<file path="config.mk">
export PLATFORM = ihp-sg13g2
export DESIGN_NAME = sa_result_reader
export DESIGN_NICKNAME = d
export VERILOG_FILES = /design/src/rtl/sa_result_reader.sv
export SDC_FILE = /design/constraint.sdc
export NUM_CORES = 1
export LEC_CHECK = 0
export BUFFER_PORTS_ARGS = -buffer_cell sg13g2_buf_4
export CAP_MARGIN = 25
export CORE_ASPECT_RATIO = 0.7
export CORE_MARGIN = 18
export CORE_UTILIZATION = 35
export DETAILED_ROUTE_END_ITERATION = 6
export PLACE_DENSITY = 0.66
export REMOVE_ABC_BUFFERS = 1
export SLEW_MARGIN = 5
export SYNTH_ARGS = -nofsm -noshare
export SYNTH_HDL_FRONTEND = slang
export SYNTH_SLANG_ARGS = --single-unit
</file>
<file path="constraint.sdc">
create_clock -name CLK -period 3 [get_ports CLK]
set_clock_uncertainty 0.15 [all_clocks]
set_input_delay 0.6 -clock CLK [delete_from_list [all_inputs] [get_ports CLK]]
set_output_delay 0.6 -clock CLK [all_outputs]
set_load 0.1 [all_outputs]
</file>
<file path="src/rtl/sa_result_reader.sv">
// Result readout engine for the systolic array.
// Steps REG_SELECT through the array's result registers. Each register is
// held for SETTLE_CYCLES edges before RES_DIN is captured. The captured word
// is then offered to the host over a valid/ready port, tagged with its index.
module sa_result_reader #(
  parameter int DATA_W        = 16,
  parameter int NUM_REGS      = 16,
  parameter int SETTLE_CYCLES = 2
) (
  input  logic              CLK,
  input  logic              RST_N,
  input  logic              START,
  input  logic              ABORT,
  input  logic [DATA_W-1:0] RES_DIN,
  output logic [3:0]        REG_SELECT,
  output logic              OUT_VALID,
  input  logic              OUT_READY,
  output logic [DATA_W-1:0] OUT_DATA,
  output logic [3:0]        OUT_IDX,
  output logic              OUT_LAST,
  output logic              BUSY,
  output logic              DONE
);

  localparam logic [1:0] ST_IDLE   = 2'd0;
  localparam logic [1:0] ST_SETTLE = 2'd1;
  localparam logic [1:0] ST_SEND   = 2'd2;

  // Index of the final register in a sweep, and the counter value on which
  // RES_DIN has been stable for SETTLE_CYCLES edges.
  localparam logic [3:0] LAST_IDX    = 4'(NUM_REGS - 1);
  localparam logic [3:0] SETTLE_LAST = 4'(SETTLE_CYCLES - 1);

  logic [1:0] state;
  logic [3:0] cnt;
  logic [3:0] idx;

  // BUSY is decoded from the state register alone, so it has no path from
  // any input.
  assign BUSY = (state != ST_IDLE);

  // Sweep sequencer: settle, capture, handshake, advance.
  // NOTE: every register here uses non-blocking assignment. Each branch then
  // sees the pre-edge values of state, cnt and idx, which matches the
  // hardware.
  always_ff @(posedge CLK or negedge RST_N) begin
    if (!RST_N) begin
      state      <= ST_IDLE;
      cnt        <= '0;
      idx        <= '0;
      REG_SELECT <= '0;
      OUT_VALID  <= 1'b0;
      OUT_DATA   <= '0;
      OUT_IDX    <= '0;
      OUT_LAST   <= 1'b0;
      DONE       <= 1'b0;
    end else begin
      DONE <= 1'b0;
      if (ABORT && state != ST_IDLE) begin
        // An abort wins over a handshake on the same edge. That word is
        // treated as not delivered and no DONE pulse is produced.
        state      <= ST_IDLE;
        OUT_VALID  <= 1'b0;
        OUT_LAST   <= 1'b0;
        REG_SELECT <= '0;
      end else begin
        case (state)
          ST_IDLE: begin
            if (START) begin
              state      <= ST_SETTLE;
              idx        <= '0;
              REG_SELECT <= '0;
              cnt        <= '0;
            end
          end
          ST_SETTLE: begin
            cnt <= cnt + 4'd1;
            if (cnt == SETTLE_LAST) begin
              OUT_DATA  <= RES_DIN;
              OUT_IDX   <= idx;
              OUT_LAST  <= (idx == LAST_IDX);
              OUT_VALID <= 1'b1;
              state     <= ST_SEND;
            end
          end
          ST_SEND: begin
            // OUT_VALID is always high in this state. OUT_READY alone
            // therefore completes the handshake. While it stays low, every
            // output and REG_SELECT holds its value.
            if (OUT_READY) begin
              OUT_VALID <= 1'b0;
              if (OUT_LAST) begin
                OUT_LAST   <= 1'b0;
                REG_SELECT <= '0;
                DONE       <= 1'b1;
                state      <= ST_IDLE;
              end else begin
                idx        <= idx + 4'd1;
                REG_SELECT <= idx + 4'd1;
                cnt        <= '0;
                state      <= ST_SETTLE;
              end
            end
          end
          default: state <= ST_IDLE;
        endcase
      end
    end
  end

endmodule

</file>
==> results of run 1 <==
-- routing by layer --
metal,wire [µm],up-vias
Metal1,-,608
Metal2,3257,531
Metal3,2137,27
Metal4,87,0
Metal5,0,-
-- through the flow --
step                      std cells  worst slack [ns]  instance area (µm²)  utilization (%)  hold WS (ns)
after floorplan                 125             1.340                 2836                -        0.1304
after global placement          182             1.187                 3598            43.68        0.1475
after detailed placement        182             1.161                 3598            43.68        0.1524
after CTS                       194             1.290                 3745            45.46        0.1640
after global routing            194             1.215                 3745            45.46        0.1753
final                           194             1.303                 3745            45.46        0.1633
-- critical path: cells and delay by family (launching register included) --
family                 cells  cell delay (ns)
buffers and inverters      3             0.38
AND/OR/NAND/NOR            1             0.11
flip-flops                 1             0.25
-- registers in the layout, indices dropped and copies added, names as in the netlist --
signal / cells
idx: 4
REG_SELECT: 4
state: 2
OUT_LAST: 1
OUT_DATA: 16
cnt: 4
DONE: 1
OUT_IDX: 4
OUT_VALID: 1
-- worst paths after layout --
path / to / depth (start not counted) / slack [ns] / from
worst max-delay path: BUSY / 4 / 1.30 / state[0]
worst min-delay path: REG_SELECT[0] / 1 / 0.16 / REG_SELECT[0]
max in group asynchronous: REG_SELECT[0] / 3 / 1.80 / RST_N
min in group asynchronous: OUT_IDX[0] / 1 / 0.45 / RST_N
worst max register to register: OUT_DATA[6] / 5 / 1.56 / cnt[0]
worst min register to register: REG_SELECT[0] / 1 / 0.16 / REG_SELECT[0]
-- final cells by class --
| class | instances | area share (%) |
|---|---|---|
| inverter | 6 | 0.9205 |
| multi-input combinational | 82 | 26.41 |
| sequential | 37 | 48.40 |
| timing repair buffer | 57 | 20.35 |
| clock buffer | 9 | 3.488 |
| clock inverter | 3 | 0.4360 |
-- cells in the final DEF, fill, tap and decap left out, drive strengths merged, types with 4 or more instances in the layout --
cell type / synthesis / routed
mux2: 19 / 19
nor2b: 4 / 4
nand2: 9 / 9
inv: 6 / 9
dfrbpq: 37 / 37
xor2: 4 / 4
nor2: 6 / 6
a21o: 10 / 10
o21ai: 8 / 8
buf: 3 / 66
-- power by group --
part           internal, mW  switching [mW]
logic                 0.241           0.560
clock network         0.113           0.108
registers             0.866          0.0697
total                  1.22           0.737
-- cell families (layout without fill, tap and decap cells) --
logic type	count (synthesis)	in the layout
AOI/OAI and AO/OA	23	23
xor gates and xnor gates	7	7
buffers and inverters	9	75
DFF	37	37
muxes	19	19
and+or+nand+nor	33	33
==> impl_metrics.toml, run 1 <==
[power]
p_total_mw = 1.958
power.leakage_nw = 306.7
power.density_mw_per_mm2 = 522.7
ir_drop_v = 0.007150

[synthesis]
avgSynthCellArea_um2 = 22.98
synth_cell_types = 23
synth_mux_area_share_pct = 11.72
synth_xor_area_share_pct = 3.455
synth_seq_cells = 37
yosysMostFrequentCell = "dfrbpq_1"
synth_ff_type = "dfrbpq_1"
ys_warn_count = 1
synth_compound_area_share_pct = 8.695
netlist.area_leader.share_pct = 61.63
syn_area_mm2 = 0.002941
synth_top_cell_by_area = "dfrbpq_1"
synth_cells = 128
synth_comb_area_leader = "multiplexers"
synth_commonest_cells = "37 x dfrbpq_1, 19 x mux2_1, 10 x a21o_1"
yosys.area_share.simple_pct = 9.747
seq_area_frac_synth_pct = 61.63
synthTopCellsByArea = "dfrbpq_1 62%, mux2_1 12%, a21o_1 4.3%"

[cts]
cts_inserted_buffers = 9
cts_setup_buffers = 0
cts_hold_buffers = 0
clk_root_buffer_cell = "buf_4"
cts_buffer_depth = 2
cts_resized = 0
cts_tree = "done"
cts_sinks = 37
clk_latency_ns = 0.22
htreeDepth = 3
clkTransAtPathRegs_ns = 0.04

[cells_and_area]
n_fill_cell = 483
nNetsFinal = 214
area_growth_pct = 27.33
multiInputGateArea_um2 = 988.8
layout-drive-gt1-share_pct = 29.90
num_antenna_cells = 0
seq_area_mm2 = 0.001813

[setup_path]
cp_data_required_time_ns = 2.25
crit_type = "flip-flop to primary output"
arrival_ns = 0.95
path_cells = "inv_2, buf_1, nand2_1, buf_4"
worst-path-max-fanout = 8
cpMaxStageDelayCell = "dfrbpq_1"
worstSetupStartpointType = "flip-flop"
critPathMaxStageDelay_ns = 0.25
critical_path.endpoint_type = "primary output"

[sta]
setup_tns_ns = 0
period_share_pct = 56.56
worstMarginPinSlew_ns = 0.3220
period_needed_ns = 1.697
setup_violations = 0
drv_fanout = 0
rsz0062_at_grt = "false"
final_max_slew_viol_count = 0
fmax_mhz = 589.3
hold_violations = 0
slew_headroom_pct = 87.16

[run]
drv_cap = 0

[drt]
post_drt_via_cell_ratio = 6.010
dr.pass1.iters = 4
finalWirelength_um = 5482
vias = 1166
wl_per_cell_um = 28.26
drt_iter0_drc = 67
final_antenna_net_count = 0
drc = 0

[global_route]
globalRoutemetal3Util_pct = 6.478
grt_pass1_wl_um = 8366
grt-busiest-layer = "Metal2"
antenna_found_initial = 0
use_metal2_pct = 13.25
grt_pass1_vias = 1216
gr-usage-metal4_pct = 0
grt.total_usage_pct = 4.677
grt_max_degree = 9
overflow = 0

[place]
dp_hpwl_um = 4498
place.gp.congestion = 0.4654
io_buffers = 48

[floorplan]
die_w_um = 145.6
core_mm2 = 0.008237
top_level_ports = 49
die-area_mm2 = 0.01640
start_util_pct = 35.70
num_rows = 20
die_y_um = 112.7
tap-cell-count = 0

[worst_hold_path]
hp-class = "flip-flop to flip-flop"

[outcome]
status = "complete, no violations"
Note: power is estimated with default switching activity, not from simulation.
==> run 2: changes to the inputs <==
==> constraint.sdc (replaced) <==
create_clock -name CLK -period 1.7 [get_ports CLK]
set_clock_uncertainty 0.15 [all_clocks]
set_input_delay 0.34 -clock CLK [delete_from_list [all_inputs] [get_ports CLK]]
set_output_delay 0.34 -clock CLK [all_outputs]
set_load 0.1 [all_outputs]
==> run 2 against run 1 <==
Compared with the run above:
- critical path depth unchanged
- wire length is 1.5% higher
- largest cell class unchanged
- combinational power grew 77%
==> impl_metrics.toml, run 2 (synthesized netlist as in run 1, its figures left out) <==
[power]
internal_power_mw = 2.153
seq_power_share_pct = 47.6
ir_drop_v = 0.004286
power.density_mw_per_mm2 = 922.3
power.leakage_nw = 306.8
power.share.clock_pct = 11.3
p_comb_share_pct = 41.1
p_total_mw = 3.461
swShare_pct = 37.77
p_switching_mw = 1.307

[floorplan]
num_rows = 20
top_level_ports = 49
core_mm2 = 0.008237
die-area_mm2 = 0.01640
tap-cell-count = 0
die_y_um = 112.7
start_util_pct = 35.70
die_w_um = 145.6

[outcome]
status = "complete, no violations"

[drt]
post_drt_via_cell_ratio = 5.877
dr.pass1.iters = 4
vias = 1146
drc = 0
drt_iter0_drc = 41
finalWirelength_um = 5565
final_antenna_net_count = 0
wl_per_cell_um = 28.54

[cts]
cts_tree = "done"
cts_buffer_depth = 2
clk_root_buffer_cell = "buf_4"
clkTransAtPathRegs_ns = 0.04
clk_latency_ns = 0.22
cts_resized = 0
cts_sinks = 37
cts_setup_buffers = 0
cts_inserted_buffers = 9
htreeDepth = 3
cts_hold_buffers = 0

[sta]
final_max_slew_viol_count = 0
setup_violations = 0
hold_violations = 0
worstMarginPinSlew_ns = 0.3157
setup_tns_ns = 0
holdWs_ns = 0.1148
fmax_mhz = 677.1
period_share_pct = 86.88
setup_ws_ns = 0.2230
period_needed_ns = 1.477
rsz0062_at_grt = "false"
drv_fanout = 0
slew_headroom_pct = 87.41

[worst_hold_path]
hp-class = "input pin to flip-flop"

[setup_path]
cpMaxStageDelayCell = "dfrbpq_1"
cp_data_required_time_ns = 1.21
worst-path-max-fanout = 8
crit_family = "buffers and inverters"
critPathMaxStageDelay_ns = 0.25
arrival_ns = 0.99
worstSetupStartpointType = "flip-flop"
critical_path.endpoint_type = "primary output"
crit_type = "flip-flop to primary output"
cp_num_buf_inv = 3
path_cells = "inv_2, buf_1, nand2_1, buf_4"

[cells_and_area]
nNetsFinal = 215
seq_area_mm2 = 0.001813
n_fill_cell = 474
final_common_cell = "buf_4"
largest_reg_flops = 16
regMostFlops = "OUT_DATA"
final_cell_mix = "57 x buf_4, 37 x dfrbpq_1, 19 x mux2_1"
num_antenna_cells = 0
area_growth_pct = 27.58
layout-drive-gt1-share_pct = 29.74
multiInputGateArea_um2 = 988.8

[global_route]
grt_pass1_wl_um = 8546
antenna_found_initial = 0
overflow = 0
grt_max_degree = 9
grt_pass1_vias = 1261
grt.total_usage_pct = 4.757

[run]
drv_cap = 0

[place]
place.gp.congestion = 0.4586
dp_hpwl_um = 4524
io_buffers = 48
dpl_worst_slack_ns = 0.1706
-- run 2: power groups by stage --
stage / combinational, mW / sequential, mW / clock [mW]
final: 1.42 / 1.65 / 0.390
after global routing: 1.48 / 1.68 / 0.432
after CTS: 1.44 / 1.65 / 0.397
after detailed placement: 1.43 / 1.67 / 0
after global placement: 1.41 / 1.66 / 0
after floorplan: 0.317 / 2.35 / 0
-- run 2: worst paths after layout --
check                         startpoint       endpoint  slack (ns)  depth (start not counted)
setup / recovery                state[0]           BUSY        0.22                          4
hold / removal                     ABORT       state[1]        0.11                          2
setup reg to reg                state[1]   OUT_DATA[10]        0.33                          4
hold reg to reg            REG_SELECT[0]  REG_SELECT[0]        0.17                          1
max in group asynchronous          RST_N           DONE        0.94                          2
min in group asynchronous          RST_N   OUT_DATA[13]        0.17                          1
-- run 2: final cells by class --
type	count	share of cell area, %
clock buffer	9	3.482
clock inverter	3	0.4352
inverter	6	0.9188
multi-input combinational	82	26.35
sequential	37	48.31
timing repair buffer	58	20.50
-- run 2: stage by stage --
step                std cells  utilization [%]  cell area [µm²]
CTS                       195            45.55             3752
detailed placement        183            43.77             3605
floorplan                 125                -             2836
global route              195            45.55             3752
global placement          183            43.77             3605
finish                    195            45.55             3752
-- run 2: layer usage --
layer | track usage (%) | wire [µm] | vias up
Metal5 | 0 | 0 | -
Metal4 | 0.2351 | 77 | 0
Metal3 | 6.880 | 2207 | 18
Metal2 | 12.84 | 3280 | 520
Metal1 | - | - | 608
==> run 3: changes to the inputs <==
==> constraint.sdc (replaced) <==
create_clock -name CLK -period 1.73 [get_ports CLK]
set_clock_uncertainty 0.15 [all_clocks]
set_input_delay 0.346 -clock CLK [delete_from_list [all_inputs] [get_ports CLK]]
set_output_delay 0.346 -clock CLK [all_outputs]
set_load 0.1 [all_outputs]
==> run 3 against run 2 <==
Compared with the run above:
- critical endpoint unchanged
- first-iteration DRC count did not move
- critical path depth did not move
- non-clock buffer count did not move
==> impl_metrics.toml, run 3 (synthesized netlist as in run 1, its figures left out) <==
[cts]
htreeDepth = 3
cts_tree = "done"
cts_buffer_depth = 2
cts_resized = 0
clk_latency_ns = 0.21
clkTransAtPathRegs_ns = 0.04
cts_sinks = 37
cts_setup_buffers = 0
clk_root_buffer_cell = "buf_4"
cts_hold_buffers = 0
cts_inserted_buffers = 9

[power]
p_comb_share_pct = 41.1
swShare_pct = 37.45
ir_drop_v = 0.01179
internal_power_mw = 2.116
power.density_mw_per_mm2 = 901.7
p_switching_mw = 1.267
power.share.clock_pct = 11.1
seq_power_share_pct = 47.8
power.leakage_nw = 307.2

[sta]
slew_headroom_pct = 86.68
rsz0062_at_grt = "false"
setup_tns_ns = 0
drv_fanout = 0
final_max_slew_viol_count = 0
period_needed_ns = 1.473
setup_violations = 0
worstMarginPinSlew_ns = 0.3339
hold_violations = 0
period_share_pct = 85.17
fmax_mhz = 678.7
setup_ws_ns = 0.2566

[drt]
drc = 0
vias = 1139
final_antenna_net_count = 0
wl_per_cell_um = 26.82
drt_iter0_drc = 41
finalWirelength_um = 5229
post_drt_via_cell_ratio = 5.841
dr.pass1.iters = 6

[setup_path]
crit_type = "flip-flop to primary output"
cp_num_buf_inv = 3
critical_path.endpoint_type = "primary output"
worst-path-max-fanout = 8
path_cells = "inv_2, buf_1, nand2_1, buf_4"
arrival_ns = 0.98
cpMaxStageDelayCell = "dfrbpq_1"
worstSetupStartpointType = "flip-flop"
crit_family = "buffers and inverters"
critPathMaxStageDelay_ns = 0.25
cp_data_required_time_ns = 1.23

[cells_and_area]
n_fill_cell = 467
final_cell_mix = "57 x buf_4, 37 x dfrbpq_1, 19 x mux2_1"
regMostFlops = "OUT_DATA"
fin_util_pct = 45.55
seq_area_mm2 = 0.001813
layout-drive-gt1-share_pct = 29.74
nNetsFinal = 215
area_growth_pct = 27.58
final_common_cell = "buf_4"
num_antenna_cells = 0
multiInputGateArea_um2 = 988.8
fin_cells = 195
largest_reg_flops = 16

[global_route]
grt_pass1_vias = 1214
grt_max_degree = 9
antenna_found_initial = 0
grt_pass1_wl_um = 8128
grt.total_usage_pct = 4.442
overflow = 0

[place]
place_inst = 183
dpl_worst_slack_ns = 0.2088
dp_hpwl_um = 4347
place.gp.congestion = 0.4586
io_buffers = 48

[floorplan]
num_rows = 20
tap-cell-count = 0
core_mm2 = 0.008237
start_util_pct = 35.70
die-area_mm2 = 0.01640
top_level_ports = 49
die_y_um = 112.7
die_w_um = 145.6

[worst_hold_path]
hp-class = "input pin to flip-flop"

[run]
drv_cap = 0

[outcome]
status = "complete, no violations"
## run 3: worst register-to-register path: stages, from the launching register on
cell      delay [ns]
dfrbpq_1        0.21
or2_1           0.15
or4_1           0.33
buf_1           0.22
mux2_1          0.18
## run 3: final cells by class
class | count | share of cell area (%)
Clock buffer | 9 | 3.482
Clock inverter | 3 | 0.4352
Timing Repair Buffer | 58 | 20.50
Sequential cell | 37 | 48.31
Multi-Input combinational cell | 82 | 26.35
Inverter | 6 | 0.9188
## run 3: per-layer routing
metal | part of all wire [%] | track usage, % | wire length, µm | vias up
Metal5 | 0 | 0 | 0 | -
Metal4 | 2.0 | 0.08816 | 107 | 0
Metal3 | 39 | 6.414 | 2046 | 21
Metal2 | 59 | 12.14 | 3075 | 507
Metal1 | - | - | - | 611
## run 3: metrics by stage
step	hold WS, ns	power [mW]	instance area, µm²
after detailed placement	0.1523	3.040	3605
final	0.1277	3.383	3752
after global placement	0.1456	3.016	3605
after CTS	0.1204	3.417	3752
after global routing	0.1153	3.511	3752
after floorplan	0.1304	2.621	2836
## run 3: power by group through the flow
stage	Sequential, mW	Combinational, mW	Clock [mW]
after global placement	1.63	1.39	0
after CTS	1.62	1.41	0.385
after floorplan	2.31	0.312	0
final	1.62	1.39	0.375
after detailed placement	1.64	1.40	0
after global routing	1.65	1.45	0.417
## run 3: path summary, 6_finish.rpt
kind,to,cells after the start,slack [ns],from
min,state[1],2,0.13,ABORT
max in group asynchronous,OUT_DATA[10],2,0.96,RST_N
min reg2reg,REG_SELECT[1],1,0.16,REG_SELECT[1]
min in group asynchronous,OUT_DATA[13],1,0.19,RST_N
max,BUSY,4,0.26,state[0]
max reg2reg,OUT_DATA[3],4,0.38,cnt[2]
